Note: the PDK is modified. The flow below ran on IHP SG13G2 with a modified .lib file, in which the cells' delays, pin capacitances and power were randomly rescaled. The results are therefore not those of the original IHP SG13G2. The other PDK files (.lef, .gds, wire RC) are unchanged.

## src/rtl/pwm_seq_scheduler.sv

```systemverilog
// Start sequencer for the PWM channel bank: staggers one-hot start pulses over a channel mask, repeating passes.
// Optional acknowledge timeout is enabled by defining PWM_SEQ_TIMEOUT_EN.
module pwm_seq_scheduler #(
  parameter int NUM_CH      = 6,
  parameter int DLY_W       = 16,
  parameter int ACK_TIMEOUT = 1024
) (
  input  logic                      sys_clk_i,
  input  logic                      sys_rst_n_i,
  input  logic                      cfg_valid_i,
  input  logic [NUM_CH-1:0]         cfg_mask_i,
  input  logic [DLY_W-1:0]          cfg_delay_i,
  input  logic [7:0]                cfg_repeat_i,
  input  logic                      abort_i,
  input  logic [NUM_CH-1:0]         ch_busy_i,
  output logic [NUM_CH-1:0]         ch_start_o,
  output logic [$clog2(NUM_CH)-1:0] cur_ch_o,
  output logic                      seq_busy_o,
  output logic                      seq_done_o,
  output logic                      seq_err_o,
  output logic                      cfg_rejected_o
);

  localparam int CW = $clog2(NUM_CH);
  localparam logic [NUM_CH-1:0] ONE_HOT0 = NUM_CH'(1);

  typedef enum logic [2:0] {IDLE, ISSUE, WAIT_ACK, GAP, DRAIN, DONE} state_e;

  state_e            state_q;
  logic [NUM_CH-1:0] mask_q;
  logic [NUM_CH-1:0] chStart_q;
  logic [DLY_W-1:0]  delay_q;
  logic [DLY_W-1:0]  gapCnt_q;
  logic [7:0]        passCnt_q;
  logic [CW-1:0]     curCh_q;
  logic              seqBusy_q;
  logic              seqDone_q;
  logic              seqErr_q;
  logic              cfgRej_q;

`ifdef PWM_SEQ_TIMEOUT_EN
  localparam int AW = $clog2(ACK_TIMEOUT + 1);
  logic [AW-1:0] ackCnt_q;
`else
  logic unusedAckTimeout;
  assign unusedAckTimeout = ^ACK_TIMEOUT;
`endif

  function automatic logic [CW-1:0] lowestSet(input logic [NUM_CH-1:0] m);
    lowestSet = '0;
    for (int i = NUM_CH - 1; i >= 0; i--) begin
      if (m[i]) lowestSet = CW'(i);
    end
  endfunction

  logic              accept;
  logic              abortNow;
  logic              ack;
  logic              drained;
  logic              passesLeft;
  logic              hasNext;
  logic [NUM_CH-1:0] aboveMask;
  logic [CW-1:0]     nextCh;
  logic [CW-1:0]     firstCh;
  logic              launchReq;
  logic [CW-1:0]     launchCh;

  always_comb begin
    aboveMask = '0;
    for (int i = 0; i < NUM_CH; i++) begin
      aboveMask[i] = mask_q[i] && (i > int'(curCh_q));
    end
  end

  assign hasNext    = |aboveMask;
  assign nextCh     = lowestSet(aboveMask);
  assign firstCh    = lowestSet(mask_q);
  assign accept     = (state_q == IDLE) && cfg_valid_i && !seqDone_q;
  assign abortNow   = (state_q != IDLE) && abort_i;
  // The cycle carrying the start pulse is never taken as the acknowledge.
  assign ack        = ch_busy_i[curCh_q] && !(|chStart_q);
  assign drained    = (ch_busy_i & mask_q) == '0;
  assign passesLeft = passCnt_q > 8'd1;

  // Every path that heads for a channel start funnels through launchReq/launchCh.
  always_comb begin
    launchReq = 1'b0;
    launchCh  = curCh_q;
    if (!abortNow) begin
      case (state_q)
        IDLE: if (accept && (|cfg_mask_i)) begin
          launchReq = 1'b1;
          launchCh  = lowestSet(cfg_mask_i);
        end
        ISSUE: launchReq = 1'b1;
        WAIT_ACK: if (ack && hasNext && (delay_q == '0)) begin
          launchReq = 1'b1;
          launchCh  = nextCh;
        end
        GAP: if (gapCnt_q == DLY_W'(1)) launchReq = 1'b1;
        DRAIN: if (drained && passesLeft && (delay_q == '0)) begin
          launchReq = 1'b1;
          launchCh  = firstCh;
        end
        default: ;
      endcase
    end
  end

  always_ff @(posedge sys_clk_i or negedge sys_rst_n_i) begin
    if (!sys_rst_n_i) begin
      state_q   <= IDLE;
      mask_q    <= '0;
      chStart_q <= '0;
      delay_q   <= '0;
      gapCnt_q  <= '0;
      passCnt_q <= '0;
      curCh_q   <= '0;
      seqBusy_q <= 1'b0;
      seqDone_q <= 1'b0;
      seqErr_q  <= 1'b0;
      cfgRej_q  <= 1'b0;
`ifdef PWM_SEQ_TIMEOUT_EN
      ackCnt_q  <= '0;
`endif
    end else begin
      chStart_q <= '0;
      seqDone_q <= 1'b0;
      cfgRej_q  <= cfg_valid_i && (seqBusy_q || seqDone_q);

      if (accept) begin
        mask_q    <= cfg_mask_i;
        delay_q   <= cfg_delay_i;
        passCnt_q <= (cfg_repeat_i == 8'd0) ? 8'd1 : cfg_repeat_i;
        seqErr_q  <= 1'b0;
        seqBusy_q <= 1'b1;
      end

      if ((state_q == DRAIN) && drained && passesLeft && !abortNow)
        passCnt_q <= passCnt_q - 8'd1;

      if (abortNow) begin
        state_q   <= IDLE;
        seqBusy_q <= 1'b0;
      end else if (launchReq) begin
        curCh_q <= launchCh;
        if (ch_busy_i[launchCh]) begin
          state_q <= ISSUE;
        end else begin
          chStart_q <= ONE_HOT0 << launchCh;
          state_q   <= WAIT_ACK;
`ifdef PWM_SEQ_TIMEOUT_EN
          ackCnt_q  <= '0;
`endif
        end
      end else begin
        case (state_q)
          IDLE: if (accept) state_q <= DONE;
          WAIT_ACK: begin
            if (ack) begin
              if (!hasNext) begin
                state_q <= DRAIN;
              end else begin
                state_q  <= GAP;
                curCh_q  <= nextCh;
                gapCnt_q <= delay_q;
              end
            end
`ifdef PWM_SEQ_TIMEOUT_EN
            else if (ackCnt_q == AW'(ACK_TIMEOUT - 1)) begin
              state_q   <= IDLE;
              seqBusy_q <= 1'b0;
              seqErr_q  <= 1'b1;
            end else begin
              ackCnt_q <= ackCnt_q + AW'(1);
            end
`endif
          end
          GAP: gapCnt_q <= gapCnt_q - DLY_W'(1);
          DRAIN: if (drained) begin
            if (!passesLeft) begin
              state_q <= DONE;
            end else begin
              state_q  <= GAP;
              curCh_q  <= firstCh;
              gapCnt_q <= delay_q;
            end
          end
          DONE: begin
            state_q   <= IDLE;
            seqBusy_q <= 1'b0;
            seqDone_q <= 1'b1;
          end
          default: state_q <= IDLE;
        endcase
      end
    end
  end

  assign ch_start_o     = chStart_q;
  assign cur_ch_o       = curCh_q;
  assign seq_busy_o     = seqBusy_q;
  assign seq_done_o     = seqDone_q;
  assign seq_err_o      = seqErr_q;
  assign cfg_rejected_o = cfgRej_q;

endmodule

```

## config.mk

```make
export PLATFORM = ihp-sg13g2
export DESIGN_NAME = pwm_seq_scheduler
export DESIGN_NICKNAME = d
export VERILOG_FILES = /design/src/rtl/pwm_seq_scheduler.sv
export SDC_FILE = /design/constraint.sdc
export NUM_CORES = 1
export LEC_CHECK = 0
export BUFFER_PORTS_ARGS = -buffer_cell sg13g2_buf_4
export CORE_ASPECT_RATIO = 0.8
export CORE_MARGIN = 20
export CORE_UTILIZATION = 60
export DETAILED_ROUTE_END_ITERATION = 7
export GPL_TIMING_DRIVEN = 0
export LIB_FILES = /design/modified/sg13g2_stdcell_typ_1p20V_25C.lib
export PLACE_DENSITY = 0.85
export SLEW_MARGIN = 25
export SYNTH_ARGS = -nofsm -noshare
export SYNTH_HDL_FRONTEND = slang
export SYNTH_SLANG_ARGS = --single-unit
```

## constraint.sdc

```tcl
create_clock -name sys_clk_i -period 6.2 [get_ports sys_clk_i]
set_input_delay 0.31 -clock sys_clk_i [delete_from_list [all_inputs] [get_ports sys_clk_i]]
set_output_delay 0.31 -clock sys_clk_i [all_outputs]
set_load 0.01 [all_outputs]
```

## ihp-sg13g2_excerpts/config.mk

```make
# From ihp-sg13g2/config.mk (excerpt)
# A value set with ?= is a default, which the design's own settings replace.
export DONT_USE_CELLS += \
sg13g2_lgcp_1 \
sg13g2_sighold \
sg13g2_slgcp_1 \
sg13g2_dfrbp_2
export IO_PLACER_V ?= Metal2
export IO_PLACER_H ?= Metal3
export CORE_MARGIN ?= 17.5
export PLACE_DENSITY ?= 0.65
export MIN_ROUTING_LAYER    ?= Metal2
export MAX_ROUTING_LAYER    ?= Metal5
```

## ihp-sg13g2_excerpts/tech.lef

```lef
# From ihp-sg13g2/lef/sg13g2_tech.lef (excerpt)
LAYER Metal1
  TYPE ROUTING ;
  DIRECTION HORIZONTAL ;
  PITCH 0.42 ;
  WIDTH 0.16 ;
END Metal1
LAYER Metal2
  TYPE ROUTING ;
  DIRECTION VERTICAL ;
  PITCH 0.48 ;
  WIDTH 0.20 ;
END Metal2
LAYER Metal3
  TYPE ROUTING ;
  DIRECTION HORIZONTAL ;
  PITCH 0.42 ;
  WIDTH 0.20 ;
END Metal3
LAYER Metal4
  TYPE ROUTING ;
  DIRECTION VERTICAL ;
  PITCH 0.48 ;
  WIDTH 0.20 ;
END Metal4
LAYER Metal5
  TYPE ROUTING ;
  DIRECTION HORIZONTAL ;
  PITCH 0.42 ;
  WIDTH 0.20 ;
END Metal5
# From ihp-sg13g2/lef/sg13g2_stdcell.lef (excerpt)
SITE CoreSite
  CLASS CORE ;
  SIZE 0.48 BY 3.78 ;
END CoreSite
```

## ihp-sg13g2_excerpts/setRC.tcl

```tcl
# From ihp-sg13g2/setRC.tcl (excerpt)
# Resistance in kohm and capacitance in pF, per um of wire. Final timing uses extracted values instead.
set_layer_rc -layer Metal2 -resistance 2.53519E-03 -capacitance 1.69121E-04
set_layer_rc -layer Metal3 -resistance 1.54329E-03 -capacitance 1.82832E-04
set_layer_rc -layer Metal4 -resistance 6.31424E-04 -capacitance 1.66454E-04
set_layer_rc -layer Metal5 -resistance 6.84051E-04 -capacitance 8.57431E-05
set_wire_rc -signal -resistance 2.07259E-03 -capacitance 1.73072E-04
set_wire_rc -clock -resistance 2.48603E-03 -capacitance 1.44812E-04
```

## ihp-sg13g2_excerpts/modified/cells.lib

```liberty
/* modified .lib (not the original values) */
/* Excerpt of the modified library that the flow read. Cells: for some kinds of gate, the type with
   the most total area after synthesis (run 1). Some cells of the worst setup path after layout (run
   1) are included. Delay tables are given for some arcs of that path, cut to the rows and columns
   near its slews and loads. Where several tables fit an arc's edges, the slowest sets its delay;
   tables that set no delay on this path are left out. Further tables are examples, with their first
   few index points only. Everything else is left out. */
/* /design/modified/sg13g2_stdcell_typ_1p20V_25C.lib (modified) */
library (sg13g2_stdcell_typ_1p20V_25C) {
  delay_model : table_lookup;
  capacitive_load_unit (1,pf);
  leakage_power_unit : "1pW";
  time_unit : "1ns";
  voltage_unit : "1V";
  nom_voltage : 1.2;
  power_lut_template (POWER_7x7ds1) {
    variable_1 : input_transition_time;
    variable_2 : total_output_net_capacitance;
  }
  lu_table_template (TIMING_DELAY_7x7ds1) {
    variable_1 : input_net_transition;
    variable_2 : total_output_net_capacitance;
  }
  power_lut_template (passive_POWER_7x1ds1) {
    variable_1 : input_transition_time;
  }
  cell (sg13g2_a21oi_1) {
    area : 9.072;
    cell_leakage_power : 135.083;
    pin (Y) {
      direction : "output";
      function : "!((A1*A2)+B1)";
      max_capacitance : 0.3;
    }
    pin (A1) {
      direction : "input";
      capacitance : 0.00295364;
      rise_capacitance : 0.0029262;
      fall_capacitance : 0.00298108;
    }
    pin (A2) {
      direction : "input";
      capacitance : 0.0029885;
      rise_capacitance : 0.0030339;
      fall_capacitance : 0.0029431;
    }
    pin (B1) {
      direction : "input";
      capacitance : 0.00282072;
      rise_capacitance : 0.00288982;
      fall_capacitance : 0.00275163;
    }
  }
  cell (sg13g2_a22oi_1) {
    area : 10.8486;
    pin (Y) {
      direction : "output";
      function : "!((A1*A2)+(B1*B2))";
      max_capacitance : 0.3;
      timing () {
        related_pin : "B1";
        timing_sense : negative_unate;
        timing_type : combinational;
        when : "(A1 * !A2)";
        cell_fall (TIMING_DELAY_7x7ds1) {
          index_1 ("0.0186, 0.0966, 0.174");
          index_2 ("0.001, 0.0234, 0.039");
          values ( \
            "0.0648277, 0.218663, 0.324129", \
            "0.107372, 0.280129, 0.386824", \
            "0.133237, 0.332237, 0.443913" \
          );
        }
      }
    }
    pin (A1) {
      direction : "input";
      capacitance : 0.00304154;
      rise_capacitance : 0.00301896;
      fall_capacitance : 0.00306412;
    }
    pin (A2) {
      direction : "input";
      capacitance : 0.00303378;
      rise_capacitance : 0.00308412;
      fall_capacitance : 0.00298344;
    }
    pin (B1) {
      direction : "input";
      capacitance : 0.00297711;
      rise_capacitance : 0.00311155;
      fall_capacitance : 0.00284269;
    }
    pin (B2) {
      direction : "input";
      capacitance : 0.00295508;
      rise_capacitance : 0.00301721;
      fall_capacitance : 0.00289296;
    }
  }
  cell (sg13g2_and2_1) {
    area : 9.072;
    cell_leakage_power : 104.584;
    pin (X) {
      direction : "output";
      function : "(A*B)";
      max_capacitance : 0.3;
      timing () {
        related_pin : "A";
        timing_sense : positive_unate;
        timing_type : combinational;
        cell_rise (TIMING_DELAY_7x7ds1) {
          index_1 ("0.0186, 0.0966");
          index_2 ("0.001, 0.0234, 0.039");
          values ( \
            "0.0755791, 0.153993, 0.203815", \
            "0.112275, 0.191799, 0.241534" \
          );
        }
      }
    }
    pin (A) {
      direction : "input";
      capacitance : 0.0029748;
      rise_capacitance : 0.00297691;
      fall_capacitance : 0.00297267;
    }
    pin (B) {
      direction : "input";
      capacitance : 0.00296726;
      rise_capacitance : 0.00302971;
      fall_capacitance : 0.00290481;
    }
  }
  cell (sg13g2_buf_1) {
    area : 7.2576;
    pin (X) {
      direction : "output";
      function : "A";
      max_capacitance : 0.3;
      timing () {
        related_pin : "A";
        timing_sense : positive_unate;
        timing_type : combinational;
        cell_rise (TIMING_DELAY_7x7ds1) {
          index_1 ("0.0186, 0.0966");
          index_2 ("0.0234, 0.039, 0.0648, 0.108");
          values ( \
            "0.129153, 0.177958, 0.258517, 0.393085", \
            "0.167135, 0.21602, 0.296453, 0.431227" \
          );
        }
      }
    }
    pin (A) {
      direction : "input";
      capacitance : 0.00205968;
      rise_capacitance : 0.00208638;
      fall_capacitance : 0.00203299;
    }
  }
  cell (sg13g2_buf_8) {
    area : 23.5872;
    cell_leakage_power : 644.202;
    pin (X) {
      direction : "output";
      function : "A";
      max_capacitance : 2.4;
    }
    pin (A) {
      direction : "input";
      capacitance : 0.00779486;
      rise_capacitance : 0.00792505;
      fall_capacitance : 0.00766468;
    }
  }
  cell (sg13g2_dfrbpq_1) {
    area : 48.9888;
    cell_leakage_power : 464.57;
    pin (Q) {
      direction : "output";
      function : "IQ";
      max_capacitance : 0.3;
      timing () {
        related_pin : "CLK";
        timing_sense : non_unate;
        timing_type : rising_edge;
        cell_rise (TIMING_DELAY_7x7ds1) {
          index_1 ("0.0186, 0.0966");
          index_2 ("0.039, 0.0648");
          values ( \
            "0.458229, 0.582564", \
            "0.524422, 0.648138" \
          );
        }
      }
    }
    pin (CLK) {
      direction : "input";
      capacitance : 0.00376676;
      rise_capacitance : 0.00403832;
      fall_capacitance : 0.00344995;
      internal_power () {
        rise_power (passive_POWER_7x1ds1) {
          index_1 ("0.0186, 0.0966, 0.174");
          values ( \
            "0.00839557, 0.00810198, 0.00812204" \
          );
        }
      }
    }
    pin (D) {
      direction : "input";
      capacitance : 0.00193068;
      rise_capacitance : 0.00191696;
      fall_capacitance : 0.00194442;
    }
    pin (RESET_B) {
      direction : "input";
      capacitance : 0.00691786;
      rise_capacitance : 0.00693136;
      fall_capacitance : 0.0069066;
    }
    ff (IQ,IQN) {
      clear : "RESET_B'";
      clocked_on : "CLK";
      next_state : "D";
    }
  }
  cell (sg13g2_inv_1) {
    area : 5.4432;
    cell_leakage_power : 61.1131;
    pin (Y) {
      direction : "output";
      function : "!(A)";
      max_capacitance : 0.3;
      timing () {
        related_pin : "A";
        timing_sense : negative_unate;
        timing_type : combinational;
        cell_rise (TIMING_DELAY_7x7ds1) {
          index_1 ("0.0186, 0.0966");
          index_2 ("0.001, 0.0234");
          values ( \
            "0.0257059, 0.106121", \
            "0.0497917, 0.159224" \
          );
        }
      }
    }
    pin (A) {
      direction : "input";
      capacitance : 0.00341227;
      rise_capacitance : 0.00347385;
      fall_capacitance : 0.00335069;
    }
  }
  cell (sg13g2_mux2_1) {
    area : 18.144;
    cell_leakage_power : 226.632;
    pin (X) {
      direction : "output";
      function : "(!S*A0)+(S*A1)";
      max_capacitance : 0.3;
      internal_power () {
        related_pin : "S";
        rise_power (POWER_7x7ds1) {
          index_1 ("0.0186, 0.0966");
          index_2 ("0.001, 0.0234");
          values ( \
            "0.00490146, 0.00510698", \
            "0.00485213, 0.00504723" \
          );
        }
      }
    }
    pin (A0) {
      direction : "input";
      capacitance : 0.00286397;
      rise_capacitance : 0.0029077;
      fall_capacitance : 0.00282022;
    }
    pin (A1) {
      direction : "input";
      capacitance : 0.00297115;
      rise_capacitance : 0.00301471;
      fall_capacitance : 0.00292759;
    }
    pin (S) {
      direction : "input";
      capacitance : 0.00520182;
      rise_capacitance : 0.00524949;
      fall_capacitance : 0.00515415;
    }
  }
  cell (sg13g2_mux4_1) {
    area : 38.1024;
    pin (X) {
      direction : "output";
      function : "(A0*(!S0*!S1))+(A1*(S0*!S1))+(A2*(!S0*S1))+(A3*(S0*S1))";
      max_capacitance : 0.3;
      timing () {
        related_pin : "S0";
        timing_sense : positive_unate;
        timing_type : combinational;
        when : "(!A2 * A3 * S1)";
        cell_rise (TIMING_DELAY_7x7ds1) {
          index_1 ("0.174, 0.3294, 0.6408");
          index_2 ("0.001, 0.0234");
          values ( \
            "0.243833, 0.351109", \
            "0.3002, 0.412634", \
            "0.382593, 0.505116" \
          );
        }
      }
    }
    pin (A0) {
      direction : "input";
      capacitance : 0.00286587;
      rise_capacitance : 0.00291066;
      fall_capacitance : 0.00282109;
    }
    pin (A1) {
      direction : "input";
      capacitance : 0.00284253;
      rise_capacitance : 0.00288457;
      fall_capacitance : 0.00280051;
    }
    pin (A2) {
      direction : "input";
      capacitance : 0.00286448;
      rise_capacitance : 0.00290748;
      fall_capacitance : 0.00282148;
    }
    pin (A3) {
      direction : "input";
      capacitance : 0.00292809;
      rise_capacitance : 0.00296989;
      fall_capacitance : 0.00288629;
    }
    pin (S0) {
      direction : "input";
      capacitance : 0.00849624;
      rise_capacitance : 0.0101256;
      fall_capacitance : 0.00686691;
    }
    pin (S1) {
      direction : "input";
      capacitance : 0.00516859;
      rise_capacitance : 0.0052255;
      fall_capacitance : 0.00511168;
    }
  }
  cell (sg13g2_nand2_1) {
    area : 7.2576;
    cell_leakage_power : 100.745;
    pin (Y) {
      direction : "output";
      function : "!(A*B)";
      max_capacitance : 0.3;
    }
    pin (A) {
      direction : "input";
      capacitance : 0.00259734;
      rise_capacitance : 0.00263488;
      fall_capacitance : 0.0025598;
    }
    pin (B) {
      direction : "input";
      capacitance : 0.00268031;
      rise_capacitance : 0.00278643;
      fall_capacitance : 0.00257418;
    }
  }
  cell (sg13g2_nand3_1) {
    area : 9.072;
    pin (Y) {
      direction : "output";
      function : "!(A*B*C)";
      max_capacitance : 0.3;
      timing () {
        related_pin : "B";
        timing_sense : negative_unate;
        timing_type : combinational;
        cell_fall (TIMING_DELAY_7x7ds1) {
          index_1 ("0.174, 0.3294, 0.6408");
          index_2 ("0.001, 0.0234");
          values ( \
            "0.117653, 0.310625", \
            "0.145841, 0.376403", \
            "0.184901, 0.482741" \
          );
        }
      }
    }
    pin (A) {
      direction : "input";
      capacitance : 0.00259179;
      rise_capacitance : 0.00262417;
      fall_capacitance : 0.00255942;
    }
    pin (B) {
      direction : "input";
      capacitance : 0.00270854;
      rise_capacitance : 0.00280342;
      fall_capacitance : 0.00261366;
    }
    pin (C) {
      direction : "input";
      capacitance : 0.00268125;
      rise_capacitance : 0.00279023;
      fall_capacitance : 0.00257228;
    }
  }
  cell (sg13g2_nor2_1) {
    area : 7.2576;
    cell_leakage_power : 119.41;
    pin (Y) {
      direction : "output";
      function : "!(A+B)";
      max_capacitance : 0.3;
    }
    pin (A) {
      direction : "input";
      capacitance : 0.00294946;
      rise_capacitance : 0.00292181;
      fall_capacitance : 0.0029771;
    }
    pin (B) {
      direction : "input";
      capacitance : 0.00283149;
      rise_capacitance : 0.00290299;
      fall_capacitance : 0.00275998;
    }
  }
  cell (sg13g2_nor2_2) {
    area : 10.8864;
    pin (Y) {
      direction : "output";
      function : "!(A+B)";
      max_capacitance : 0.3;
      timing () {
        related_pin : "A";
        timing_sense : negative_unate;
        timing_type : combinational;
        cell_rise (TIMING_DELAY_7x7ds1) {
          index_1 ("0.174, 0.3294");
          index_2 ("0.0234, 0.039");
          values ( \
            "0.292529, 0.381427", \
            "0.361239, 0.463487" \
          );
        }
      }
    }
    pin (A) {
      direction : "input";
      capacitance : 0.00562922;
      rise_capacitance : 0.00558487;
      fall_capacitance : 0.00567357;
    }
    pin (B) {
      direction : "input";
      capacitance : 0.00543619;
      rise_capacitance : 0.00557859;
      fall_capacitance : 0.00529378;
    }
  }
  cell (sg13g2_o21ai_1) {
    area : 9.072;
    cell_leakage_power : 208.956;
    pin (Y) {
      direction : "output";
      function : "!((A1+A2)*B1)";
      max_capacitance : 0.3;
      timing () {
        related_pin : "A1";
        timing_sense : negative_unate;
        timing_type : combinational;
        cell_rise (TIMING_DELAY_7x7ds1) {
          index_1 ("0.0966, 0.174");
          index_2 ("0.001, 0.0234");
          values ( \
            "0.122999, 0.330281", \
            "0.14691, 0.366057" \
          );
        }
      }
      internal_power () {
        related_pin : "B1";
        rise_power (POWER_7x7ds1) {
          index_1 ("0.0186, 0.0966");
          index_2 ("0.001, 0.0234");
          values ( \
            "0.00103568, 0.00134975", \
            "0.000941892, 0.00120541" \
          );
        }
      }
    }
    pin (A1) {
      direction : "input";
      capacitance : 0.00367499;
      rise_capacitance : 0.00377596;
      fall_capacitance : 0.00357402;
    }
    pin (A2) {
      direction : "input";
      capacitance : 0.00364125;
      rise_capacitance : 0.00384502;
      fall_capacitance : 0.00343749;
    }
    pin (B1) {
      direction : "input";
      capacitance : 0.0034985;
      rise_capacitance : 0.00359659;
      fall_capacitance : 0.00340041;
    }
  }
  cell (sg13g2_or3_1) {
    area : 12.7008;
    cell_leakage_power : 143.869;
    pin (X) {
      direction : "output";
      function : "(A+B+C)";
      max_capacitance : 0.3;
      timing () {
        related_pin : "A";
        timing_sense : positive_unate;
        timing_type : combinational;
        cell_rise (TIMING_DELAY_7x7ds1) {
          index_1 ("0.0186, 0.0966");
          index_2 ("0.001, 0.0234, 0.039");
          values ( \
            "0.1091, 0.223413, 0.297283", \
            "0.178197, 0.293176, 0.366978" \
          );
        }
      }
    }
    pin (A) {
      direction : "input";
      capacitance : 0.00295742;
      rise_capacitance : 0.00296948;
      fall_capacitance : 0.00294537;
    }
    pin (B) {
      direction : "input";
      capacitance : 0.0028815;
      rise_capacitance : 0.00292339;
      fall_capacitance : 0.0028396;
    }
    pin (C) {
      direction : "input";
      capacitance : 0.00273951;
      rise_capacitance : 0.0028493;
      fall_capacitance : 0.00262973;
    }
  }
  cell (sg13g2_tielo) {
    area : 7.2576;
    cell_leakage_power : 79.8302;
    pin (L_LO) {
      direction : "output";
      function : "0";
    }
  }
}
```

Results with the modified .lib:
; ---- Word level (Yosys, flattened, before mapping)
; Cells that the tools add are included.
[classes]
n_addsub = 2
n_lt_le_gt_ge = 8
n_eq_ne = 18
shift = 1
muxes = 65
bitwise_logic = 3
n_reduce_logical = 36
[ops]
columns = operator, n
row1 = $mux W3, 33
row2 = $mux W16, 4
row3 = $pmux W16 S3, 1
row4 = $mux W8, 3
row5 = $logic_and A1 B1 Y1, 18
row6 = $mux W6, 3
row7 = $eq A16 B1 Y1 const B, 1
row8 = $logic_not A16 Y1, 1
row9 = $sub A16 B1 Y16 const B, 1
row10 = $ne A3 B3 Y1 const B, 5
row11 = $mux W1, 14
row12 = $ne A4 B4 Y1 const B, 3
row13 = $pmux W3 S4, 1
row14 = $reduce_or A6 Y1, 2
row15 = $pmux W3 S3, 1
row16 = $reduce_bool A3 Y1, 3
row17 = $gt A8 B1 Y1 const B, 1
row18 = $logic_not A8 Y1, 1
row19 = $lt A3 B4 Y1 const B, 2
row20 = $ne A2 B2 Y1 const B, 4
row21 = $sub A8 B1 Y8 const B, 1
row22 = $reduce_and A7 Y1, 1
row23 = $and A6 B6 Y6, 1
row24 = $bmux W1 S3, 2
row25 = 19 further kinds, 26
[word_totals]
register_bits = 61
inputBits = 40
output_inout_bits = 13

; ---- Logic depth before layout (Yosys ltp)
; Gate-level depths: netlist (run 1).
[depth]
word_depth = 15
mapped_depth = 12

; ---- Least setup slack after synthesis (run 1)
; No wires, ideal clock.
[synth_timing]
kind = reg2reg
startpoint = reg curCh_q[0], in the netlist cur_ch_o[0]
endpoint = reg state_q[0]
t_arrival_ps = 2575
slack_ps = 3407
stages_incl_launch_ff = 11
n_path_buf = 1
period_less_slack_ps = 2793
cell_sequence = dfrbpq_1 buf_16 mux4_1 a22oi_1 nor2_2 a221oi_1 o21ai_1 nor2_2 nor2b_2 a22oi_1 a21o_1
[synth_between]
elab_chain_len = 15
word_cells_on_any_way = 42
cone_classes = order compare: 5 / eq/ne: 4 / mux: 23 / reduce/logical: 10
[synth_lines]
columns = element, line
row1 = "start, declared", 35  ; logic [CW-1:0] curCh_q;
row2 = "start signal, assigned", 146  ; curCh_q <= launchCh;
row3 = "start signal, assigned", 165  ; curCh_q <= nextCh;
row4 = "start signal, assigned", 185  ; curCh_q <= firstCh;
row5 = $gt A3 B3 Y1, 71  ; aboveMask[i] = mask_q[i] && (i > int'(curCh_q));
row6 = $logic_and A1 B1 Y1, 71
row7 = $mux W3 (5 in a row), 52  ; if (m[i]) lowestSet = CW'(i);
row8 = $mux W3, 96  ; WAIT_ACK: if (ack && hasNext && (delay_q == '0)) begin
row9 = $pmux W3 S3, 90  ; case (state_q)
row10 = $mux W3, 89  ; if (!abortNow) begin
row11 = $bmux W1 S3, 147  ; if (ch_busy_i[launchCh]) begin
row12 = $mux W1 (implied by the code), 147
row13 = $mux W2, 147
row14 = $mux W3, 145  ; end else if (launchReq) begin
row15 = $mux W3, 142  ; if (abortNow) begin
row16 = "end signal, assigned", 143  ; state_q <= IDLE;
row17 = "end signal, assigned", 148  ; state_q <= ISSUE;
row18 = "end signal, assigned", 151  ; state_q <= WAIT_ACK;
row19 = "end, declared", 29  ; state_e state_q;
; Parallel ways exist; a longest one is shown, timed or not. The select of a mux whose other input is x is not followed.
; A chain may end at the register's enable or synchronous reset.

; ---- Final worst setup path (run 1)
[layout_timing]
startpoint = reg curCh_q[0], in the netlist cur_ch_o[0]
endpoint = reg gapCnt_q[10]
[layout_between]
elab_chain_len = 10
word_cells_on_any_way = 23
cone_classes = order compare: 5 / eq/ne: 2 / mux: 5 / bitwise: 1 / reduce/logical: 10
[layout_lines]
columns = element, line
row1 = "$gt A1 B3 Y1, or another cell as far along", 71
row2 = $logic_and A1 B1 Y1 / $mux W1 (equally long branches), "71, 81"
row3 = $reduce_or A5 Y1 / $logic_and A1 B1 Y1 (equally long branches), "75, 81"
row4 = $logic_and A1 B1 Y1 (2 in a row), 96
row5 = $mux W1, 96
row6 = $pmux W1 S5, 90
row7 = $mux W1, 89
row8 = $not A1 Y1 (no line), n/a
row9 = $reduce_and A7 Y1 (no line) *, n/a
row10 = "end signal, assigned", 166  ; gapCnt_q <= delay_q;
row11 = "end signal, assigned", 179  ; GAP: gapCnt_q <= gapCnt_q - DLY_W'(1);
row12 = "end signal, assigned", 186  ; gapCnt_q <= delay_q;
row13 = "end, declared", 33  ; logic [DLY_W-1:0] gapCnt_q;
; Every way passes the cells marked *; elsewhere a longest branch is shown, timed or not. The select of a mux whose other input is x is not followed.

; ---- Cells and area after synthesis (run 1), for the excerpt's cell types
[synth_cell_usage]
columns = cell_type, n, total_area_um2
row1 = dfrbpq_1, 61, 2988.3
row2 = o21ai_1, 55, 499.0
row3 = mux2_1, 21, 381.0
row4 = nand2_1, 40, 290.3
row5 = nor2_1, 40, 290.3
row6 = a21oi_1, 27, 244.9
row7 = a22oi_1, 22, 238.7
row8 = nand3_1, 23, 208.7
row9 = and2_1, 13, 117.9
row10 = buf_8, 5, 117.9
row11 = inv_1, 19, 103.4
row12 = buf_1, 14, 101.6
row13 = or3_1, 4, 50.8
row14 = nor2_2, 4, 43.5
row15 = mux4_1, 1, 38.1
row16 = tielo, 1, 7.3
row17 = other types (23), 112, 1377.1
row18 = all cells, 462, 7098.9

; ---- Cell delays on the worst setup path of the routed design (run 1)
; Extracted parasitics: loads include the wires, and delays are computed at the effective capacitance, not at the whole load.
[layout_launch]
kind = reg2reg
launch_clk_at_ns = 0.3583
[layout_path_arcs]
columns = cell_type, pins, edge_in_out, input_wire_delay_ns, input_transition_ns, load_pF, cell_delay_ns
row1 = dfrbpq_1, CLK -> Q, rise -> rise, 0.0000, 0.0378, 0.0440, 0.4974
row2 = buf_16, A -> X, rise -> rise, 0.0018, 0.3167, 0.0192, 0.1731
row3 = buf_1, A -> X, rise -> rise, 0.0001, 0.0372, 0.0476, 0.2138
row4 = mux4_1, S0 -> X, rise -> rise, 0.0006, 0.2225, 0.0066, 0.2888
row5 = a22oi_1, B1 -> Y, rise -> fall, 0.0001, 0.0661, 0.0144, 0.1898
row6 = nor2_2, A -> Y, fall -> rise, 0.0002, 0.2058, 0.0324, 0.3592
row7 = a21oi_1, A2 -> Y, rise -> fall, 0.0002, 0.2990, 0.0034, 0.2101
row8 = nor2_1, B -> Y, fall -> rise, 0.0000, 0.1236, 0.0131, 0.2640
row9 = nand3_1, B -> Y, rise -> fall, 0.0001, 0.2466, 0.0179, 0.2893
row10 = buf_2, A -> X, fall -> fall, 0.0003, 0.2337, 0.0154, 0.1736
row11 = buf_1, A -> X, fall -> fall, 0.0002, 0.0479, 0.0477, 0.1955
row12 = buf_1, A -> X, fall -> fall, 0.0005, 0.1703, 0.0126, 0.1507
row13 = buf_1, A -> X, fall -> fall, 0.0001, 0.0571, 0.0461, 0.1955
row14 = o21ai_1, A1 -> Y, fall -> rise, 0.0017, 0.1649, 0.0058, 0.1907
row15 = o21ai_1, B1 -> Y, rise -> fall, 0.0001, 0.1327, 0.0077, 0.1207
[layout_path_end]
t_arrival_ns = 3.8767
t_required_ns = 6.3148
slack_ns = 2.4382

Results with the modified .lib:
==> results.rst, run 1 <==
.. list-table::
   :header-rows: 1

   * - Metric
     - Value
   * - Metal3 track utilization from global routing
     - 17.2%
   * - Layout overhead on the synthesized area
     - 19.4%
   * - Total DRC errors in the routed layout
     - 0
   * - Classification of the worst setup path
     - register to register
   * - Quantity of hold-fixing buffers added after cts
     - 0
   * - Cell count after synthesis
     - 462
   * - Metal2 track utilization from global routing
     - 22.2%
   * - Number of antenna repair diodes
     - 0
   * - Class of the tightest hold or removal check
     - input pin to register
   * - Startpoint Class
     - register
   * - Starting Density
     - 61.9%
   * - Via count of the first global-routing pass
     - slightly below 4,000
   * - Fraction of final layout cells sized beyond drive strength 1
     - 19.8%
   * - Number of CTS-inserted buffers
     - 17
   * - Switching power
     - 663 uW
   * - Flip-flop and latch count after synthesis
     - 61
   * - Register cell area after layout
     - 2990 sq um
   * - Highest ir drop seen on vdd
     - between 2000 and 3000 uV
   * - Iteration-0 DRC count of the detailed router
     - 282
   * - Die footprint
     - 22,200 sq um
   * - Cell area after synthesis
     - ~7000 sq um
   * - Period Utilization, post-route
     - 60.7%
   * - Critical path data arrival time
     - between 3 and 4 ns
   * - Critical-path cell with the highest stage delay
     - dfrbpq_1
   * - All-Layer GR Usage
     - 9.77%
   * - Cell internal power dissipation
     - 926 uW
   * - Max-fanout violation count
     - 1
   * - Max-slew violations
     - 0
   * - Clock Tree Buf Depth
     - 2
   * - Average cell area after synthesis
     - 15.4 sq um
   * - Worst-Skew Late Latency
     - 0.36 ns
   * - Max Clk Rate
     - approximately 270 MHz
   * - Post-synthesis cell type with the largest combined area
     - dfrbpq_1
   * - Share of synthesized area occupied by flip-flops and latches
     - 42.1%
   * - Pin count of the biggest net entering global routing
     - 17
   * - Critical Path RT
     - roughly 6.3 ns
   * - WL/cell
     - around 28 um
   * - Portion of total power attributed to the clock network
     - between 10 and 15%
   * - Crit-path cells
     - buf_16 -> buf_1 -> mux4_1 -> a22oi_1 -> nor2_2 -> a21oi_1 -> nor2_1 -> nand3_1 -> buf_2 -> buf_1 -> buf_1 -> buf_1 -> o21ai_1 -> o21ai_1
   * - Top-level port count
     - 53
   * - Hold Worst Slack
     - 0.171 ns
   * - # Taps
     - 0
   * - Setup repair after global routing missed its margin
     - no
   * - Clock slew at the register clock pins of the worst setup and hold paths
     - 0.04 ns
   * - Critical path's top delay family
     - buffers and inverters
   * - Setup crit end kind
     - register
   * - Cell area power density
     - between 150 and 200 nW/um^2
   * - Placed cell count
     - 541
   * - GRT Metal4 Usage
     - 0.162%
   * - Total of fill cells in the finished design
     - 520
   * - Area of combinational cells with multiple inputs
     - around 3600 sq um
   * - Max-slew headroom at the worst pin
     - 73.2%
   * - First-pass GRT wire length
     - 25,300 um
   * - Buffers & Inverters on Critical Path
     - 6
   * - Total Wirelength
     - around 16,000 um
   * - Area inside the core boundary
     - 11,500 sq um
   * - Comb pwr share
     - 41.7%
   * - Distinct cell type count of the synthesized netlist
     - 39
   * - Via count normalized by instance count
     - 7.01
   * - Count of input and output buffers
     - 51
   * - Top FF cell, synth
     - dfrbpq_1
   * - Ys Warns
     - 1
   * - Post-detailed-route count of antenna-violating nets
     - 0
   * - Worst clock skew
     - 0.00443 ns
   * - Root Buffer
     - buf_4
   * - Static leakage
     - 0.301 uW
   * - Vertical die dimension
     - 137 um
   * - Hold Vio Cnt, Final
     - 0
   * - CTS H-tree lvls
     - 4
   * - Slew of the pin with the lowest slew margin
     - 0.673 ns
   * - Row cnt
     - 25
   * - Highest cell delay on the worst timing path
     - 0.50 ns
   * - Final critical-path required period
     - 3.76 ns
   * - Half-perimeter wire length after detailed placement
     - 12,500 um
   * - Power share of the sequential group
     - 43.4%
   * - Largest fanout on the critical path
     - 8
   * - TritonRoute pass-1 iters
     - 5
   * - Leading cell types by count after synthesis
     - dfrbpq_1 (61), o21ai_1 (55), nand2_1 (40), nor2_1 (40), a21oi_1 (27)
   * - Placer Congestion
     - about 0.52
   * - Most frequent cell on the critical path
     - buf_1
   * - Top cell type's share of synthesized area
     - 42.1%
   * - Switching power share of the total
     - between 40% and 50%
   * - Final #Nets
     - 600
   * - Most instantiated library cell after synthesis
     - dfrbpq_1
   * - Result of the run
     - finished with violations
   * - # Max-Cap Violations
     - 0
   * - Routed vias
     - ~3,900
   * - Most Crowded Layer GR
     - Metal2
   * - Final count of negative-setup-slack endpoints
     - 0
   * - Total gr overflow
     - 0
   * - Antenna violations before repair
     - 0
   * - Sinks on Clock Net
     - 61
   * - Setup Buffers After CTS
     - 0
   * - Post-Synthesis Net Count
     - 502
   * - Width of the chip
     - between 150 and 200 um
   * - Failing checks
     - max-fanout violations
   * - Clock tree from TritonCTS
     - built
   * - CTS resizes
     - 0
   * - Final cell count without fillers
     - 561
   * - Sum Neg Setup Slack
     - 0 ns
   * - Largest cells by area after synthesis
     - dfrbpq_1 (42%), o21ai_1 (7.0%), mux2_1 (5.4%)
-- flip-flops by register name, summed over array words and instances (netlist names) --
register / count
delay_q: 16
gapCnt_q: 16
passCnt_q: 8
ch_start_o: 6
mask_q: 6
cur_ch_o: 3
state_q: 3
cfg_rejected_o: 1
seq_busy_o: 1
seq_done_o: 1
-- final cells by class --
class / count / share of cell area [%]
inverter: 19 / 1.22
sequential: 61 / 35.2
clock buffer: 20 / 5.14
timing repair buffer: 79 / 11.1
buffer: 28 / 4.24
tie: 1 / 0.0856
multi-input combinational: 353 / 42.9
-- placed cells by master, fill, tap and decap left out, drive strengths merged --
cell type  count
nand4          6
or3            4
tielo          1
a21o           7
and2          13
nor2b          8
mux2          24
nor3          20
buf          127
dfrbpq        61
nand3b         4
nor4          16
mux4           1
a21oi         28
and4           3
a221oi         6
nand3         23
nand2         42
or2            5
o21ai         55
a22oi         22
nor2          44
inv           19
and3           3
nand2b        17
or4            2
-- path summary, 6_finish.rpt --
check	from	endpoint	slack [ns]	cells past startpoint
hold reg to reg	gapCnt_q[2]	gapCnt_q[2]	0.53	2
setup reg to reg	cur_ch_o[0]	gapCnt_q[10]	2.44	14
min in group asynchronous	sys_rst_n_i	gapCnt_q[8]	0.57	3
setup / recovery	cur_ch_o[0]	gapCnt_q[10]	2.44	14
max in group asynchronous	sys_rst_n_i	gapCnt_q[3]	4.99	4
hold / removal	cfg_valid_i	cfg_rejected_o	0.17	3
-- worst min-delay path, cell delays in order --
cell	delay, ns
buf_4	0.07
o21ai_1	0.05
inv_1	0.04
-- routing by layer --
metal,part of all wire (%),wire length [um],vias to the layer above
Metal3,48,7500,210
Metal1,-,-,1901
Metal2,45,7130,1808
Metal4,6.3,985,13
Metal5,0.50,78,-
-- power groups by stage --
stage          sequential [uW]  clock [uW]  combinational (uW)
2_1_floorplan              661           0                 456
6_report                   690         236                 663
3_3_place_gp               684           0                 595
5_1_grt                    703         256                 730
3_5_place_dp               691           0                 640
4_1_cts                    688         240                 646
-- metrics by stage --
| step | area [sq um] | util (%) | worst slack, ns | power [uW] |
|---|---|---|---|---|
| floorplan | 7100 | - | 3.41 | 1120 |
| global placement | 7840 | 68.3 | 3.01 | 1280 |
| detailed placement | 8040 | 70.1 | 2.64 | 1330 |
| CTS | 8480 | 73.9 | 2.59 | 1570 |
| global route | 8480 | 73.9 | 2.21 | 1690 |
| finish | 8480 | 73.9 | 2.44 | 1590 |
-- cell families after synthesis --
kind of cell | after synthesis | share of synthesized area, %
simple gates | 210 | 28.0
mux | 25 | 6.75
other cells | 1 | 0.102
flops | 61 | 42.1
buf+inv | 47 | 6.52
compound gates | 118 | 16.5
No activity file was read; power rests on OpenSTA's default activity.
==> inputs of run 2 (changes only) <==
--- a/config.mk
+++ b/config.mk
@@ -8,11 +8,11 @@
 export BUFFER_PORTS_ARGS = -buffer_cell sg13g2_buf_4
 export CORE_ASPECT_RATIO = 0.8
 export CORE_MARGIN = 20
-export CORE_UTILIZATION = 60
+export CORE_UTILIZATION = 59
 export DETAILED_ROUTE_END_ITERATION = 7
 export GPL_TIMING_DRIVEN = 0
 export LIB_FILES = /design/modified/sg13g2_stdcell_typ_1p20V_25C.lib
-export PLACE_DENSITY = 0.85
+export PLACE_DENSITY = 0.84
 export SLEW_MARGIN = 25
 export SYNTH_ARGS = -nofsm -noshare
 export SYNTH_HDL_FRONTEND = slang
==> constraint.sdc (replaced) <==
create_clock -name sys_clk_i -period 3.8 [get_ports sys_clk_i]
set_input_delay 0.19 -clock sys_clk_i [delete_from_list [all_inputs] [get_ports sys_clk_i]]
set_output_delay 0.19 -clock sys_clk_i [all_outputs]
set_load 0.01 [all_outputs]
Results with the modified .lib:
==> run 2 against run 1 <==
  * The flow still finishes with violations (max-fanout violations)
  * Die area increased by 1.2%
  * Power increased by 64%
  * Sequential cell count unchanged
  * Combinational power increased by 64%
  * Sequential power increased by 64%
  * Maximum frequency increased by 2.8%
  * Clock skew increased by 0.00097 ns
  * Register-to-register slack got worse by 2.3 ns
  * Wire length increased by 1.8%
  * Non-clock buffer count increased by 4
  * Via count decreased by 0.15%
  * Cell count increased by 0.71%
  * Critical path type unchanged
  * Largest power group unchanged
  * Highest routed layer unchanged
==> results.rst, run 2 (same netlist as run 1, synthesis figures left out) <==
.. list-table::
   :header-rows: 1

   * - Metric
     - Value
   * - Result of the run
     - finished with violations
   * - Failing checks
     - max-fanout violations
   * - CTS H-tree lvls
     - 4 (unchanged)
   * - Final Power
     - 2600 uW (+64%)
   * - First-pass GRT wire length
     - 25,100 um (-0.94%)
   * - Hold Vio Cnt, Final
     - 0 (unchanged)
   * - Worst-Skew Late Latency
     - 0.36 ns (about the same)
   * - Starting Density
     - 61.4% (-0.49 points)
   * - Root Buffer
     - buf_4
   * - Worst clock skew
     - 0.00540 ns (+0.000970 ns)
   * - All-Layer GR Usage
     - 9.66% (-0.11 points)
   * - Layout overhead on the synthesized area
     - 19.8%
   * - Clock slew at the register clock pins of the worst setup and hold paths
     - 0.04 ns (about the same)
   * - Post-detailed-route count of antenna-violating nets
     - 0 (unchanged)
   * - Max Clk Rate
     - 273 MHz (+2.8%)
   * - Post-layout worst setup margin
     - 0.141 ns (-2.30 ns)
   * - Fraction of final layout cells sized beyond drive strength 1
     - 19.6% (-0.14 points)
   * - Startpoint Class
     - register
   * - Total gr overflow
     - 0 (unchanged)
   * - Width of the chip
     - 163 um (+0.63%)
   * - Setup Buffers After CTS
     - 0 (unchanged)
   * - Area inside the core boundary
     - 11,600 sq um (+0.79%)
   * - Critical path data arrival time
     - 3.79 ns (-0.09 ns)
   * - Largest fanout on the critical path
     - 8 (unchanged)
   * - Class of the tightest hold or removal check
     - input pin to register
   * - Total DRC errors in the routed layout
     - 0 (unchanged)
   * - Die footprint
     - 22,500 sq um (+1.2%)
   * - Vertical die dimension
     - 138 um (+0.60%)
   * - Total of fill cells in the finished design
     - 509 (-2.1%)
   * - Via count normalized by instance count
     - 6.95 (-0.86%)
   * - Count of input and output buffers
     - 51 (unchanged)
   * - Final critical-path required period
     - 3.66 ns (-0.103 ns)
   * - Period Utilization, post-route
     - 96.3% (+36 points)
   * - Final #Nets
     - 604 (+0.67%)
   * - # Max-Cap Violations
     - 0 (unchanged)
   * - Registers with the highest flip-flop counts
     - delay_q: 16 flops, gapCnt_q: 16 flops, passCnt_q: 8 flops
   * - Final count of negative-setup-slack endpoints
     - 0 (unchanged)
   * - Top-level port count
     - 53 (unchanged)
   * - Sum Neg Setup Slack
     - 0 ns (unchanged)
   * - Clock tree from TritonCTS
     - built
   * - Iteration-0 DRC count of the detailed router
     - 384 (+36%)
   * - Max-fanout violation count
     - 1 (unchanged)
   * - Setup crit end kind
     - register
   * - Number of CTS-inserted buffers
     - 17 (unchanged)
   * - Slew of the pin with the lowest slew margin
     - 0.624 ns (-0.0489 ns)
   * - Setup WS pre-CTS
     - 0.275 ns (-2.36 ns)
   * - CTS resizes
     - 0 (unchanged)
   * - Static leakage
     - 0.316 uW (+4.9%)
   * - TritonRoute pass-1 iters
     - 4 (-1)
   * - Max-slew violations
     - 0 (unchanged)
   * - Total Wirelength
     - 16,000 um (+1.8%)
   * - Cell area power density
     - 306 nW/um^2 (+63%)
   * - Most common cell after layout, fill and taps aside
     - dfrbpq_1
   * - Via count of the first global-routing pass
     - 3,911 (-0.76%)
   * - Max-slew headroom at the worst pin
     - 75.1% (+1.9 points)
   * - Antenna violations before repair
     - 0 (unchanged)
   * - Placer Congestion
     - 0.520 (-0.73%)
   * - Number of antenna repair diodes
     - 0 (unchanged)
   * - Final cell count without fillers
     - 565 (+0.71%)
   * - Routed vias
     - 3,926 (-0.15%)
   * - Quantity of hold-fixing buffers added after cts
     - 0 (unchanged)
   * - Clock Tree Buf Depth
     - 2 (unchanged)
   * - # Taps
     - 0 (unchanged)
   * - Hold Worst Slack
     - 0.0434 ns (-0.128 ns)
   * - Pin count of the biggest net entering global routing
     - 17 (unchanged)
   * - Sinks on Clock Net
     - 61 (unchanged)
   * - Row cnt
     - 25 (unchanged)
   * - Highest-count cells in the layout ignoring fill and taps
     - dfrbpq_1 (61), buf_4 (59), o21ai_1 (55), buf_1 (46)
   * - WL/cell
     - 28.3 um (+1.1%)
   * - Classification of the worst setup path
     - register to register
   * - Half-perimeter wire length after detailed placement
     - 12,500 um (about the same)
   * - Critical Path RT
     - 3.93 ns (-2.38 ns)
   * - Placed cell count
     - 541 (unchanged)
   * - Highest ir drop seen on vdd
     - 4700 uV (+80%)
-- run 2: cell types whose count changed in the layout (fill, tap and decap cells not counted) --
cell / previous run / this run
buf_1: 42 / 46
-- run 2: metal layers --
metal | part of all wire (%) | wire [um] | GRT usage (%) | up-vias
Metal4 | 5.2 | 837 | 0.261 | 8
Metal2 | 48 | 7700 | 23.0 | 1815
Metal5 | 0.43 | 68 | 0.0316 | -
Metal3 | 46 | 7380 | 16.1 | 193
Metal1 | - | - | - | 1910
-- run 2: area by class of cell --
cell class | count | area (sq um) | share of cell area (%)
flip-flops and latches | 61 | 2990 | 35.1
multi-input cells | 353 | 3640 | 42.8
inverters | 19 | 103 | 1.22
clock buffers | 20 | 435 | 5.12
tie cells | 1 | 7.26 | 0.0853
repair buffers | 83 | 973 | 11.4
plain buffers | 28 | 359 | 4.22
-- run 2: worst paths after layout --
kind                              start             end  slack, ns  depth (start not counted)
max in group asynchronous   sys_rst_n_i      delay_q[6]       2.49                          5
max reg2reg                 cur_ch_o[0]    gapCnt_q[10]       0.14                         14
min in group asynchronous   sys_rst_n_i      seq_done_o       0.30                          2
min reg2reg                gapCnt_q[11]    gapCnt_q[11]       0.54                          2
min                         cfg_valid_i  cfg_rejected_o       0.04                          3
max                         cur_ch_o[0]    gapCnt_q[10]       0.14                         14
-- run 2: through the flow --
step | cell area [sq um] | util (%)
2_1_floorplan | 7100 | -
3_3_place_gp | 7840 | 67.8
3_5_place_dp | 8040 | 69.5
4_1_cts | 8480 | 73.3
5_1_grt | 8510 | 73.6
6_report | 8510 | 73.6
-- run 2: power by group --
part,switching (uW),internal [uW]
Clock,205,183
Combinational,711,376
Sequential,170,957
-- run 2: worst max-delay path, stage by stage (launching register included) --
cell,delay (ns)
dfrbpq_1,0.45
buf_16,0.16
buf_1,0.21
mux4_1,0.28
a22oi_1,0.19
nor2_2,0.30
a21oi_1,0.24
nor2_1,0.29
nand3_1,0.27
buf_2,0.17
buf_1,0.20
buf_1,0.17
buf_1,0.22
o21ai_1,0.18
o21ai_1,0.09
==> inputs of run 3 (changes only) <==
--- a/config.mk
+++ b/config.mk
@@ -7,7 +7,7 @@
 export LEC_CHECK = 0
 export BUFFER_PORTS_ARGS = -buffer_cell sg13g2_buf_4
 export CORE_ASPECT_RATIO = 0.8
-export CORE_MARGIN = 20
+export CORE_MARGIN = 24
 export CORE_UTILIZATION = 59
 export DETAILED_ROUTE_END_ITERATION = 7
 export GPL_TIMING_DRIVEN = 0
@@ -17,3 +17,4 @@
 export SYNTH_ARGS = -nofsm -noshare
 export SYNTH_HDL_FRONTEND = slang
 export SYNTH_SLANG_ARGS = --single-unit
+export TNS_END_PERCENT = 50
Results with the modified .lib:
==> run 3 against run 2 <==
  * The flow still finishes with violations (max-fanout violations)
  * Power hardly changed
  * Largest cell class unchanged
  * Clock power barely moved
  * First-iteration DRC count down 0.52%
  * Design area about the same
  * Critical path depth fell by 2
  * Non-clock buffer count down 1
  * Sequential cell count stayed put
  * Hold slack improved by 0.010 ns
==> results.rst, run 3 (same netlist as run 1, synthesis figures left out) <==
.. list-table::
   :header-rows: 1

   * - Metric
     - Value
   * - Routed vias
     - 3,873 (-1.3%)
   * - Iteration-0 DRC count of the detailed router
     - 382 (-0.52%)
   * - Final Core Density
     - 73.5% (about the same)
   * - CTS H-tree lvls
     - 4 (unchanged)
   * - Number of cells traversed by the worst register-to-register path
     - 12 (-2)
   * - Worst-Skew Late Latency
     - 0.36 ns (about the same)
   * - Final critical-path required period
     - 3.53 ns (-0.125 ns)
   * - Clock slew at the register clock pins of the worst setup and hold paths
     - 0.04 ns (about the same)
   * - Crit-path cells
     - buf_16 -> buf_1 -> mux4_1 -> a22oi_1 -> nor2_2 -> buf_1 -> a221oi_1 -> o21ai_1 -> nor2_2 -> nor2b_2 -> a22oi_1 -> a21o_1
   * - Worst clock skew
     - 0.00423 ns (-0.00117 ns)
   * - Most common cell after layout, fill and taps aside
     - dfrbpq_1
   * - Post-route Metal2 wirelength
     - 7750 um (+0.61%)
   * - Total DRC errors in the routed layout
     - 0 (unchanged)
   * - Slew of the pin with the lowest slew margin
     - 0.622 ns (-0.00263 ns)
   * - Class of the tightest hold or removal check
     - input pin to register
   * - Count of input and output buffers
     - 51 (unchanged)
   * - Post-detailed-route count of antenna-violating nets
     - 0 (unchanged)
   * - WL/cell
     - 28.5 um (+0.66%)
   * - Max-fanout violation count
     - 1 (unchanged)
   * - Clock Tree Buf Depth
     - 2 (unchanged)
   * - Pin count of the biggest net entering global routing
     - 17 (unchanged)
   * - Max Clk Rate
     - 283 MHz (+3.5%)
   * - Antenna violations before repair
     - 0 (unchanged)
   * - # Max-Cap Violations
     - 0 (unchanged)
   * - Highest cell delay on the worst timing path
     - 0.45 ns (about the same)
   * - Cell area power density
     - 306 nW/um^2 (about the same)
   * - Starting Density
     - 61.4% (unchanged)
   * - Total Wirelength
     - 16,100 um (+0.48%)
   * - Root Buffer
     - buf_4
   * - Vertical die dimension
     - 146 um (+5.8%)
   * - All-Layer GR Usage
     - 8.82% (-0.84 points)
   * - Failing checks
     - max-fanout violations
   * - Width of the chip
     - 171 um (+4.9%)
   * - Critical Path RT
     - 3.95 ns (+0.02 ns)
   * - Critical path's top delay family
     - compound AO/OA/AOI/OAI gates
   * - Registers with the highest flip-flop counts
     - delay_q: 16 flops, gapCnt_q: 16 flops, passCnt_q: 8 flops
   * - Result of the run
     - finished with violations
   * - Layout overhead on the synthesized area
     - 19.7% (about the same)
   * - Number of CTS-inserted buffers
     - 17 (unchanged)
   * - Clock tree from TritonCTS
     - built
   * - Largest fanout on the critical path
     - 8 (unchanged)
   * - Classification of the worst setup path
     - register to register
   * - Period Utilization, post-route
     - 93.0% (-3.3 points)
   * - Startpoint Class
     - register
   * - Sum Neg Setup Slack
     - 0 ns (unchanged)
   * - Critical-path cell with the highest stage delay
     - dfrbpq_1
   * - Hold Path Depth
     - 3 (unchanged)
   * - Critical path data arrival time
     - 3.69 ns (-0.10 ns)
   * - Highest ir drop seen on vdd
     - 3880 uV (-18%)
   * - Setup crit end kind
     - register
   * - Quantity of hold-fixing buffers added after cts
     - 0 (unchanged)
   * - Placer Congestion
     - 0.520 (about the same)
   * - TritonRoute pass-1 iters
     - 5 (+1)
   * - Setup repair after global routing missed its margin
     - no
   * - Stages on the worst setup path
     - 12 (-2)
   * - Via count of the first global-routing pass
     - 3,867 (-1.1%)
   * - Top-level port count
     - 53 (unchanged)
   * - First-pass GRT wire length
     - 25,200 um (+0.49%)
   * - Buffers & Inverters on Critical Path
     - 3 (-3)
   * - Hold Vio Cnt, Final
     - 0 (unchanged)
   * - Die footprint
     - 24,900 sq um (+11%)
   * - Total gr overflow
     - 0 (unchanged)
   * - Hold Worst Slack
     - 0.0539 ns (+0.0105 ns)
   * - Number of antenna repair diodes
     - 0 (unchanged)
   * - Top sig layer
     - Metal5
   * - Max-slew violations
     - 0 (unchanged)
   * - Row cnt
     - 25 (unchanged)
   * - Highest-count cells in the layout ignoring fill and taps
     - dfrbpq_1 (61), buf_4 (59), o21ai_1 (55), buf_1 (45)
   * - Via count normalized by instance count
     - 6.87 (-1.2%)
   * - Routed length on Metal3
     - 7440 um (+0.80%)
   * - # Taps
     - 0 (unchanged)
   * - Final #Nets
     - 603 (-0.17%)
   * - Final count of negative-setup-slack endpoints
     - 0 (unchanged)
   * - Area inside the core boundary
     - 11,600 sq um (unchanged)
   * - Fraction of final layout cells sized beyond drive strength 1
     - 19.7% (+0.035 points)
   * - Metal4 wire length
     - 860 um (+2.7%)
   * - Static leakage
     - 0.312 uW (-1.2%)
   * - Half-perimeter wire length after detailed placement
     - 12,600 um (+0.70%)
   * - Sinks on Clock Net
     - 61 (unchanged)
   * - Max-slew headroom at the worst pin
     - 75.2% (+0.10 points)
run 3: changes by cell type in the layout (fill, tap and decap cells not counted):
cell	change
buf_1	-1
run 3: area by class of cell:
class                   count  area, sq um
multi-input cells         353         3640
fillers                   513         3070
flip-flops and latches     61         2990
repair buffers             82          965
clock buffers              20          435
plain buffers              28          359
inverters                  19          103
tie cells                   1         7.26
run 3: routing by layer:
layer | up-vias | global-route usage (%)
Metal1 | 1903 | -
Metal2 | 1774 | 21.1
Metal3 | 192 | 14.7
Metal4 | 4 | 0.143
Metal5 | - | 0
run 3: metrics by stage:
stage / area, sq um / std cells / power, uW / setup slack, ns
after global placement: 7840 / 513 / 2090 / 0.676
after floorplan: 7100 / 462 / 1820 / 1.01
final: 8500 / 564 / 2600 / 0.267
after CTS: 8480 / 561 / 2560 / 0.215
after detailed placement: 8040 / 541 / 2160 / 0.243
after global routing: 8500 / 564 / 2780 / 0.0361
run 3: path summary, 6_finish.rpt:
kind / startpoint / to / slack (ns)
min: cfg_valid_i / cfg_rejected_o / 0.05
min in group asynchronous: sys_rst_n_i / seq_done_o / 0.29
max reg2reg: cur_ch_o[0] / state_q[0] / 0.27
max in group asynchronous: sys_rst_n_i / delay_q[15] / 2.48
min reg2reg: gapCnt_q[1] / gapCnt_q[1] / 0.55
max: cur_ch_o[0] / state_q[0] / 0.27
run 3: power breakdown:
group          total [uW]  switching (uW)  internal [uW]
Clock                 389             206            183
Sequential           1120             165            957
Combinational        1090             714            375
Total                2600            1090           1510
run 3: worst register-to-register path: stages, from the launching register on:
cell	delay, ns
dfrbpq_1	0.45
buf_16	0.16
buf_1	0.20
mux4_1	0.37
a22oi_1	0.26
nor2_2	0.19
buf_1	0.13
a221oi_1	0.25
o21ai_1	0.23
nor2_2	0.31
nor2b_2	0.34
a22oi_1	0.19
a21o_1	0.24
run 3: timing repair:
action / 4_1_cts / 5_1_grt
setup buffers: 0 / 3
endpoints found under the setup margin: 0 / 5
gates resized for setup: 0 / 0
hold endpoints to repair: 0 / 0
